--- config.mk ---
export PLATFORM = asap7
export DESIGN_NAME = uart_rx
export DESIGN_NICKNAME = d
export VERILOG_FILES = /design/src/rtl/uart_pkg.sv /design/src/rtl/uart_rx_sync.sv /design/src/rtl/uart_rx.sv
export SDC_FILE = /design/constraint.sdc
export NUM_CORES = 1
export LEC_CHECK = 0
export ABC_AREA = 1
export BUFFER_PORTS_ARGS = -buffer_cell BUFx4_ASAP7_75t_R
export CORE_ASPECT_RATIO = 1.2
export CORE_MARGIN = 3
export CORE_UTILIZATION = 41
export CORNER = BC
export CTS_BUF_LIST = BUFx4_ASAP7_75t_R BUFx8_ASAP7_75t_R
export DETAILED_ROUTE_END_ITERATION = 12
export MAX_ROUTING_LAYER = M5
export PLACE_DENSITY = 0.7
export RECOVER_POWER = 50
export SYNTH_ARGS = -nofsm -noshare
export SYNTH_HDL_FRONTEND = slang
export SYNTH_SLANG_ARGS = --single-unit
--- constraint.sdc ---
# times in ps, capacitances in fF
create_clock -name clk -period 173 [get_ports clk]
set_input_delay 34.6 -clock clk [delete_from_list [all_inputs] [get_ports clk]]
set_output_delay 34.6 -clock clk [all_outputs]
set_load 5 [all_outputs]
--- src/rtl/uart_pkg.sv ---
`default_nettype none
// ============================================================================
//  Module      : uart_pkg
//  Description : Shared UART definitions for uart_rx and uart_tx: frame
//                state encodings and the clocks-per-bit derivation.
//  Revision    : 1.0 - initial release
// ============================================================================
package uart_pkg;

    // Frame-level states, 3-bit encoding shared by receiver and transmitter.
    typedef enum logic [2:0] {
        ST_IDLE  = 3'd0,
        ST_START = 3'd1,
        ST_DATA  = 3'd2,
        ST_CHECK = 3'd3,
        ST_STOP  = 3'd4
    } uart_state_t;

    // Width of the per-bit baud counter; clocks-per-bit must fit below 2^16.
    localparam int unsigned C_BAUD_CNT_W = 16;

    // Clocks per line bit (BAUD_CNT_MAX).
    function automatic int unsigned baud_cnt_max(input int unsigned clk_freq,
                                                 input int unsigned baud_rate);
        return clk_freq / baud_rate;
    endfunction

endpackage
`default_nettype wire

--- src/rtl/uart_rx_sync.sv ---
`default_nettype none
// ============================================================================
//  Module      : uart_rx_sync
//  Description : Two-flop synchronizer for the asynchronous rx line followed
//                by a falling-edge detector. All flops reset to the idle-high
//                line level so reset never fabricates a start edge.
//  Ports       : clk      - system clock
//                rst      - asynchronous active-high reset
//                rx       - raw asynchronous serial input
//                rx_sync  - synchronized line level
//                rx_fall  - one-cycle pulse on a synchronized high->low edge
//  Revision    : 1.0 - initial release
// ============================================================================
module uart_rx_sync (
    input  logic clk,
    input  logic rst,
    input  logic rx,
    output logic rx_sync,
    output logic rx_fall
);

    logic r_meta;
    logic r_sync;
    logic r_prev;

    always_ff @(posedge clk or posedge rst) begin
        if (rst) begin
            r_meta <= 1'b1;
            r_sync <= 1'b1;
            r_prev <= 1'b1;
        end else begin
            r_meta <= rx;
            r_sync <= r_meta;
            r_prev <= r_sync;
        end
    end

    assign rx_sync = r_sync;
    assign rx_fall = r_prev & ~r_sync;

endmodule
`default_nettype wire

--- src/rtl/uart_rx.sv ---
`default_nettype none
// ============================================================================
//  Module      : uart_rx
//  Description : UART receiver. Samples each bit at mid-bit, supports 5..8
//                data bits, optional even/odd parity and 1..2 stop bits.
//                Returns to IDLE at the mid-point of the final stop bit so
//                back-to-back frames are accepted.
//  Ports       : clk        - system clock, rising edge
//                rst        - asynchronous active-high reset
//                rx         - asynchronous serial line, idle high
//                rx_data    - received word, unused upper bits read 0
//                rx_valid   - one-cycle pulse per completed frame
//                parity_err - parity mismatch on the flagged frame
//                frame_err  - a stop bit sampled low on the flagged frame
//  Revision    : 1.0 - initial release
// ============================================================================
module uart_rx
    import uart_pkg::*;
#(
    parameter int unsigned CLK_FREQ   = 100_000_000,
    parameter int unsigned BAUD_RATE  = 9600,
    parameter int unsigned DATA_BIT   = 8,
    parameter int unsigned STOP_BIT   = 1,
    parameter int unsigned CHECK_BIT  = 0,
    parameter              CHECK_MODE = "EVEN"
) (
    input  logic       clk,
    input  logic       rst,
    input  logic       rx,
    output logic [7:0] rx_data,
    output logic       rx_valid,
    output logic       parity_err,
    output logic       frame_err
);

    localparam int unsigned            c_baud_cnt_max = baud_cnt_max(CLK_FREQ, BAUD_RATE);
    localparam logic [C_BAUD_CNT_W-1:0] c_cnt_mid     = C_BAUD_CNT_W'(c_baud_cnt_max / 2);
    localparam logic [C_BAUD_CNT_W-1:0] c_cnt_last    = C_BAUD_CNT_W'(c_baud_cnt_max - 1);
    localparam logic [2:0]             c_bit_last     = 3'(DATA_BIT - 1);
    localparam logic                   c_stop_last    = 1'(STOP_BIT - 1);
    localparam logic                   c_odd          = (CHECK_MODE == "ODD");
    localparam logic                   c_has_parity   = (CHECK_BIT != 0);

    logic w_rx_sync;
    logic w_rx_fall;
    logic w_par_exp;

    uart_state_t             r_state;
    logic [C_BAUD_CNT_W-1:0] r_cnt;
    logic [2:0]              r_bit_cnt;
    logic                    r_stop_cnt;
    logic [7:0]              r_shift;
    logic                    r_perr;
    logic                    r_ferr;

    uart_rx_sync u_sync (
        .clk     (clk),
        .rst     (rst),
        .rx      (rx),
        .rx_sync (w_rx_sync),
        .rx_fall (w_rx_fall)
    );

    // Upper shift bits are cleared at frame start, so reducing over all eight
    // bits equals reducing over the DATA_BIT received bits.
    assign w_par_exp = c_odd ? ~^r_shift : ^r_shift;

    always_ff @(posedge clk or posedge rst) begin
        if (rst) begin
            r_state    <= ST_IDLE;
            r_cnt      <= '0;
            r_bit_cnt  <= '0;
            r_stop_cnt <= 1'b0;
            r_shift    <= '0;
            r_perr     <= 1'b0;
            r_ferr     <= 1'b0;
            rx_data    <= '0;
            rx_valid   <= 1'b0;
            parity_err <= 1'b0;
            frame_err  <= 1'b0;
        end else begin
            rx_valid <= 1'b0;
            case (r_state)
                ST_IDLE: begin
                    r_cnt <= '0;
                    if (w_rx_fall) begin
                        r_state    <= ST_START;
                        r_bit_cnt  <= '0;
                        r_stop_cnt <= 1'b0;
                        r_shift    <= '0;
                        r_perr     <= 1'b0;
                        r_ferr     <= 1'b0;
                    end
                end
                ST_START: begin
                    if (r_cnt == c_cnt_mid && w_rx_sync) begin
                        // Start bit not low at mid-bit: treat as a glitch.
                        r_state <= ST_IDLE;
                        r_cnt   <= '0;
                    end else if (r_cnt == c_cnt_last) begin
                        r_state <= ST_DATA;
                        r_cnt   <= '0;
                    end else begin
                        r_cnt <= r_cnt + 1'b1;
                    end
                end
                ST_DATA: begin
                    if (r_cnt == c_cnt_mid) begin
                        r_shift[r_bit_cnt] <= w_rx_sync;
                    end
                    if (r_cnt == c_cnt_last) begin
                        r_cnt <= '0;
                        if (r_bit_cnt == c_bit_last) begin
                            r_bit_cnt <= '0;
                            r_state   <= c_has_parity ? ST_CHECK : ST_STOP;
                        end else begin
                            r_bit_cnt <= r_bit_cnt + 1'b1;
                        end
                    end else begin
                        r_cnt <= r_cnt + 1'b1;
                    end
                end
                ST_CHECK: begin
                    if (r_cnt == c_cnt_mid) begin
                        r_perr <= w_rx_sync ^ w_par_exp;
                    end
                    if (r_cnt == c_cnt_last) begin
                        r_state <= ST_STOP;
                        r_cnt   <= '0;
                    end else begin
                        r_cnt <= r_cnt + 1'b1;
                    end
                end
                ST_STOP: begin
                    if (r_cnt == c_cnt_mid) begin
                        if (r_stop_cnt == c_stop_last) begin
                            // Frame complete: publish results and rearm for the
                            // next start edge during the rest of this stop bit.
                            r_state    <= ST_IDLE;
                            r_cnt      <= '0;
                            rx_valid   <= 1'b1;
                            rx_data    <= r_shift;
                            parity_err <= c_has_parity & r_perr;
                            frame_err  <= r_ferr | ~w_rx_sync;
                        end else begin
                            r_ferr <= r_ferr | ~w_rx_sync;
                            r_cnt  <= r_cnt + 1'b1;
                        end
                    end else if (r_cnt == c_cnt_last) begin
                        r_stop_cnt <= r_stop_cnt + 1'b1;
                        r_cnt      <= '0;
                    end else begin
                        r_cnt <= r_cnt + 1'b1;
                    end
                end
                default: begin
                    r_state <= ST_IDLE;
                    r_cnt   <= '0;
                end
            endcase
        end
    end

endmodule
`default_nettype wire
==> metrics.yaml, run 1 <==
layout:
  drive_gt1_share_pct: 39.39
  nets: 431
  final_area_um2: 53.63
  antenna_cells: 0
  area_delta_synth_final_pct: 30.52
  final_core_util_pct: 56.14
worst_setup_path:
  cp-start-kind: "flip-flop"
  path_max_fanout: 6
  r2r_slack_ps: -21
  end_kind: "flip-flop"
  criticalPathCategory: "flip-flop to flip-flop"
  crit_chain: "NAND2x2, NOR2x2, NAND2x2, NOR2x2, AOI21x1, NOR2x2, NAND2x2, AND3x2"
  critical_path_arrival_ps: 224
  slowest_stage: "DFFASRHQNx1"
  crit_path_max_incr_delay_ps: 59
  critical_path_required_ps: 203
  rr_worst_depth: 8
sta:
  hold_viol_final: 0
  rsz0062_at_grt: "yes"
  setup_ws_ps: -21.22
  clock_skew_ps: 2.580
  final.min_clock_period_ps: 194.2
  fmax_mhz: 5149
  setup_viol_count_final: 39
  finalCritPeriodShare_pct: 112.3
  tightest_slew_ps: 131.0
  max_slew_margin_pct: 59.06
  worst_hold_slack_ps: 5.738
  maxSlewViolCount: 0
global_route:
  grt_first_pass_wirelength_mm: 1.211
  grt_pass1_vias: 2639
  grt.overflow.total: 0
  grt_max_degree: 34
  grt.total_usage_pct: 4.582
placed_design:
  place_area_um2: 51.09
  placement.io_buffers: 12
  place_congestion: 0.6199
  dp_hpwl_um: 601.7
  dp_worst_setup_slack_ps: -19.56
floorplanning:
  coreArea_um2: 95.53
  die_h_um: 16.97
  rows: 39
  fp.dieW_um: 15.14
  ios: 14
  start_util_pct: 43.01
  fp.dieArea_um2: 256.8
routing:
  dr.first_iter.drc_count: 56
  m3_length_um: 414
  drt_wl_total_um: 732
  wl_m4_um: 45
  vias_per_cell: 5.465
  ant_nets: 0
  dr.pass1.iters: 4
  wire_per_inst_um: 1.444
  drc_errors: 0
  wl_m2_um: 262
  route.vias.total: 2771
pwr:
  power.internal_mw: 0.7909
  pwr-share-clk_pct: 15.2
  p_leak_nw: 32.27
  combPwrFrac_pct: 61.7
  pwr-share-seq_pct: 23.1
  switching_share_pct: 46.23
  p_switching_mw: 0.6799
  power_density_nw_per_um2: 27430
  irDropWorstVdd_uv: 8077
synthesis:
  post_synth_num_cell_types: 31
  synthMostInstantiatedCell: "INVx1"
  syn_inst: 303
  synth_area_per_cell_um2: 0.1356
  ys_ff_latch: 45
  yosysTopAreaCell: "DFFASRHQNx1"
  synth_area_um2: 41.09
  yosys_warnings: 1
  seq_area_frac_synth_pct: 41.52
  netlist_top_cells_count: "53 x INVx1, 45 x DFFASRHQNx1, 25 x NAND2x1, 22 x AND3x1, 22 x OAI21x1"
  netlist.area_leader.share_pct: 41.52
  synth_area_leaders: "DFFASRHQNx1 42%, OAI21x1 6.2%, INVx1 5.6%"
  async_flop_share_pct: 100.0
  synth-main-ff-cell: "DFFASRHQNx1"
clock_tree:
  cts_tree: "built"
  cts.sinks: 45
  clkTransAtPathRegs_ps: 19
  clockRootBuffer: "BUFx4"
  htreeDepth: 2
  cts_buffer_depth: 2
  numCtsBuffers: 5
  insertion_delay_ps: 43
run_status:
  run_status: "finished with violations"
  violations: "negative setup slack"
run:
  maxCapViolCount: 0
hold_path:
  hold_path.class: "input pin to flip-flop"
  hold_path_depth: 2
==> per-layer routing <==
layer  up-vias  global-route usage, %  share of wire (%)
M3          90                  8.174                 57
M4          17                  1.025                6.1
M1        1141                      -                  -
M6           0                      -                  0
M7           -                      -                  0
M2        1523                  6.992                 36
M5           0                 0.6087                1.2
==> cells by family (layout without fill, tap and decap cells) <==
kind of cell / Yosys count / in the layout / synth area share (%)
other: 2 / 46 / 0.2129
and+or+nand+nor: 122 / 122 / 31.65
buffers and inverters: 73 / 155 / 10.61
xor gates and xnor gates: 2 / 2 / 0.7807
AOI/OAI and AO/OA: 59 / 59 / 15.22
DFF: 45 / 45 / 41.52
==> flip-flops by register name, indices dropped and copies added, names as in the netlist <==
| register | flops |
|---|---|
| rx_data | 8 |
| r_stop_cnt | 1 |
| u_sync.r_prev | 1 |
| u_sync.r_meta | 1 |
| rx_valid | 1 |
| r_ferr | 1 |
| r_shift | 8 |
| frame_err | 1 |
| r_cnt | 16 |
| r_state | 3 |
| r_bit_cnt | 3 |
| u_sync.rx_sync | 1 |
==> worst max-delay path: cells and delay by family (launching register included) <==
kind,cells,cell delay [ps]
flip-flops,1,59
AND/OR/NAND/NOR,7,105
AO/OA/AOI/OAI,1,16
==> power by group through the flow <==
stage,sequential [mW],clock (mW),combinational [mW]
4_1_cts,0.340,0.226,0.892
3_3_place_gp,0.347,0,0.877
6_report,0.340,0.224,0.907
5_1_grt,0.342,0.236,0.948
3_5_place_dp,0.348,0,0.883
2_1_floorplan,0.358,0,0.657
==> final timing paths <==
| kind | startpoint | end |
|---|---|---|
| worst max register to register | r_cnt[0] | r_cnt[10] |
| worst max-delay path | r_cnt[0] | r_cnt[10] |
| max in group asynchronous | rst | r_bit_cnt[2] |
| worst min register to register | u_sync.r_meta | u_sync.rx_sync |
| worst min-delay path | rx | u_sync.r_meta |
| min in group asynchronous | rst | r_bit_cnt[1] |
==> repair_timing <==
action,CTS,global route
cloned,0,1
setup endpoints to repair,39,40
gates resized for setup,5,13
setup buffers,5,7
pin swaps,21,31
hold endpoints to repair,1,0
hold buffers,1,0
==> layout make-up <==
cell class	instances	area [µm²]
clock buffers	6	0.6124
clock inverters	2	0.1750
fillers	508	41.90
inverters	62	3.106
multi-input cells	183	20.41
flip-flops and latches	45	17.06
well taps	78	2.274
tie cells	46	2.012
repair buffers	84	7.888
repair inverters	1	0.08748
==> cell usage in the layout, fill, tap and decap left out <==
cell type	netlist	layout
AND3x2	5	5
BUFx4	0	18
AND3x1	22	21
BUFx3	3	62
NAND3x2	1	2
INVx3	1	4
DFFASRHQNx1	45	45
INVx1	53	47
AO21x1	21	21
INVx4	0	2
INVx6	1	1
NAND3x1	6	5
INVx2	6	9
OA21x2	4	4
AOI21x1	10	10
AND3x4	0	1
NAND2x2	9	13
OAI21x1	22	22
XOR2x2	2	2
OR4x1	5	5
AND2x2	13	12
AND2x4	1	2
AO21x2	1	1
NOR3x1	2	2
AOI211x1	1	1
BUFx2	2	3
NOR2x1	19	14
NOR2x2	14	19
INVx5	1	2
BUFx6f	5	7
TIEHIx1	1	45
NAND2x1	25	21
TIELOx1	1	1
==> through the flow <==
stage	power, mW	cells	setup TNS (ps)
3_3_place_gp	1.224	486	-513.9
4_1_cts	1.458	500	-630.9
5_1_grt	1.526	507	-790.7
2_1_floorplan	1.015	347	-420.1
6_report	1.471	507	-566.4
3_5_place_dp	1.231	486	-559.6
No activity file was read; power rests on OpenSTA's default activity.
==> inputs of run 2 (changes only) <==
- BUFFER_PORTS_ARGS: -buffer_cell BUFx4_ASAP7_75t_R -> not set
- CORE_MARGIN: 3 -> 1
- DONT_BUFFER_PORTS: not set -> 1
- PLACE_DENSITY: 0.7 -> 0.67
- clock period: 173 -> 180 ps (I/O delays scaled with it)
==> run 2 against run 1 <==
Net effect: the run still ends with negative setup slack unresolved; routed wire length shrank 4.6%; fmax is 0.60% higher; combinational power fell by 4.9%; via count fell by 2.6%; die area down 44%; total power shrank 4.6%; critical endpoint is now r_bit_cnt[0]; sequential share of layout area up 1.1 points; clock-buffer cell count shrank 1; global-route usage increased by 4.0 points; register-to-register slack better by 8 ps; largest power group unchanged; design area shrank 3.5%.
==> metrics.yaml, run 2 (synthesis gave the netlist of run 1 again) <==
sta:
  finalCritPeriodShare_pct: 107.3  # -5.0 points
  setup_viol_count_final: 35  # -10%
  final.min_clock_period_ps: 193.1  # -1.158 ps
  tightest_slew_ps: 89.02  # -42.00 ps
  setup_ws_ps: -13.06  # +8.158 ps
  hold_viol_final: 0  # unchanged
  max_slew_margin_pct: 72.18  # +13 points
  maxSlewViolCount: 0  # unchanged
  rsz0062_at_grt: "yes"
  clock_skew_ps: 3.073  # +0.4931 ps
  fmax_mhz: 5180  # +0.60%
worst_setup_path:
  critical_path_arrival_ps: 224  # about the same
  criticalPathCategory: "flip-flop to flip-flop"
  path_max_fanout: 5  # -1
  r2r-end: "r_bit_cnt[0]"
  end_kind: "flip-flop"
  crit_top_cell: "NOR2x2"
  cp-start-kind: "flip-flop"
  rr_startpoint: "r_cnt[0]"
  crit_path_max_incr_delay_ps: 58  # about the same
  critical_path_required_ps: 211  # +8 ps
  rr_worst_depth: 9  # +1
  r2r_slack_ps: -13  # +8 ps
  crit_chain: "NOR2x2, NAND3x2, INVx2, NAND2x2, NOR2x2, NOR2x2, NOR2x2, BUFx3, OAI21x1"
  slowest_stage: "DFFASRHQNx1"
clock_tree:
  insertion_delay_ps: 44  # about the same
  htreeDepth: 2  # unchanged
  cts_buffer_depth: 2  # unchanged
  numCtsBuffers: 5  # unchanged
  clkTransAtPathRegs_ps: 21  # +2 ps
  clockRootBuffer: "BUFx4"
  cts.sinks: 45  # unchanged
  cts_tree: "built"
floorplanning:
  rows: 40  # +2.6%
  coreArea_um2: 97.98  # +2.6%
  start_util_pct: 41.93  # -1.1 points
  ios: 14  # unchanged
  fp.dieW_um: 11.14  # -26%
  die_h_um: 12.97  # -24%
  fp.dieArea_um2: 144.4  # -44%
layout:
  largest_reg_flops: 16  # unchanged
  area_delta_synth_final_pct: 26.01
  final_common_cell: "BUFx3"
  largest_register: "r_cnt"
  drive_gt1_share_pct: 37.32  # -2.1 points
  nets: 412  # -4.4%
  final_cell_mix: "55 x BUFx3, 46 x INVx1, 45 x DFFASRHQNx1, 45 x TIEHIx1, 22 x OAI21x1"
  largestRegisters: "r_cnt: 16 flops, r_shift: 8 flops, rx_data: 8 flops"
  antenna_cells: 0  # unchanged
run:
  maxCapViolCount: 0  # unchanged
pwr:
  pwr-share-clk_pct: 15.3  # about the same
  p_leak_nw: 29.90  # -7.3%
  switching_share_pct: 47.44  # +1.2 points
  irDropWorstVdd_uv: 8213  # +1.7%
  power_density_nw_per_um2: 27110  # -1.2%
  p_total_mw: 1.404  # -4.6%
  combPwrFrac_pct: 61.5  # -0.2 points
  p_switching_mw: 0.6659  # -2.1%
  pwr-share-seq_pct: 23.2  # about the same
  power.internal_mw: 0.7376  # -6.7%
routing:
  vias_per_cell: 5.508  # +0.78%
  dr.pass1.iters: 3  # -1
  dr.first_iter.drc_count: 39  # -30%
  route.vias.total: 2699  # -2.6%
  drt_wl_total_um: 698  # -4.6%
  wire_per_inst_um: 1.424  # -1.3%
  drc_errors: 0  # unchanged
  ant_nets: 0  # unchanged
global_route:
  grt.overflow.total: 0  # unchanged
  grt.total_usage_pct: 8.572  # +4.0 points
  grt_util_m4_pct: 1.539  # +0.51 points
  grt_max_degree: 20  # -41%
  grt_first_pass_wirelength_mm: 1.225  # +1.2%
  m2_usage_pct: 13.81  # +6.8 points
  use_m3_pct: 14.67  # +6.5 points
  grt_pass1_vias: 2740  # +3.8%
  grt_most_used_layer: "M3"
placed_design:
  place_congestion: 0.5681  # -8.4%
  placement.io_buffers: 0  # -12
  dp_worst_setup_slack_ps: -13.04  # +6.526 ps
  dp_hpwl_um: 567.4  # -5.7%
hold_path:
  hold_path.class: "input pin to asynchronous set/reset pin"
run_status:
  run_status: "finished with violations"
  violations: "negative setup slack"
run 2: final cells by class:
cell class                      instances  area (µm²)
Fill cell                             503       46.20
Multi-Input combinational cell        183       20.60
Sequential cell                        45       17.06
Timing Repair Buffer                   65       5.759
Inverter                               62       3.149
Tap cell                               80       2.333
Tie cell                               46       2.012
Clock buffer                            5      0.5103
Clock inverter                          3      0.2624
Timing Repair inverter                  1     0.08748
run 2: critical path, delay by kind of cell, from the launching register on:
| kind | cells | cell delay (ps) |
|---|---|---|
| AOI/OAI and AO/OA | 1 | 8 |
| DFF | 1 | 58 |
| and+or+nand+nor | 6 | 83 |
| buffers and inverters | 2 | 28 |
run 2: layer usage:
layer,wire length [µm],vias to the layer above
M7,0,-
M6,0,0
M5,17,0
M4,36,18
M3,388,73
M2,255,1504
M1,-,1104
run 2: worst max-delay path by stage:
stage / cells past startpoint / slack, ps / start / to
after CTS: 9 / -14 / r_cnt[0] / r_bit_cnt[0]
after global routing: 9 / -19 / r_cnt[2] / r_cnt[12]
after floorplan: 9 / -13 / r_cnt[6] / r_cnt[12]
after global placement: 9 / -12 / r_cnt[6] / r_cnt[3]
after detailed placement: 10 / -13 / r_cnt[6] / r_state[2]
final: 9 / -13 / r_cnt[0] / r_bit_cnt[0]
run 2: repair_timing:
| item | in CTS | in global routing |
|---|---|---|
| pin swaps | 31 | 19 |
| setup buffers | 6 | 2 |
| gates cloned | 1 | 0 |
| setup endpoints to repair | 37 | 40 |
| resized for setup | 9 | 12 |
| endpoints found under the hold margin | 8 | 0 |
| hold buffers | 4 | 0 |
run 2: stage by stage:
stage	setup TNS (ps)	util (%)	cells	area (µm²)	hold slack [ps]
floorplan	-180.9	-	347	43.52	26.03
global placement	-256.6	50.21	469	49.19	26.08
detailed placement	-318.5	50.21	469	49.19	26.09
CTS	-313.0	52.19	488	51.13	9.935
global route	-472.6	52.84	490	51.77	9.132
finish	-230.7	52.84	490	51.77	7.372
run 2: power by group through the flow:
stage	Sequential, mW	Combinational [mW]	Clock (mW)
after floorplan	0.344	0.632	0
after global placement	0.335	0.822	0
after detailed placement	0.334	0.830	0
after CTS	0.325	0.854	0.218
after global routing	0.328	0.904	0.231
final	0.326	0.863	0.215
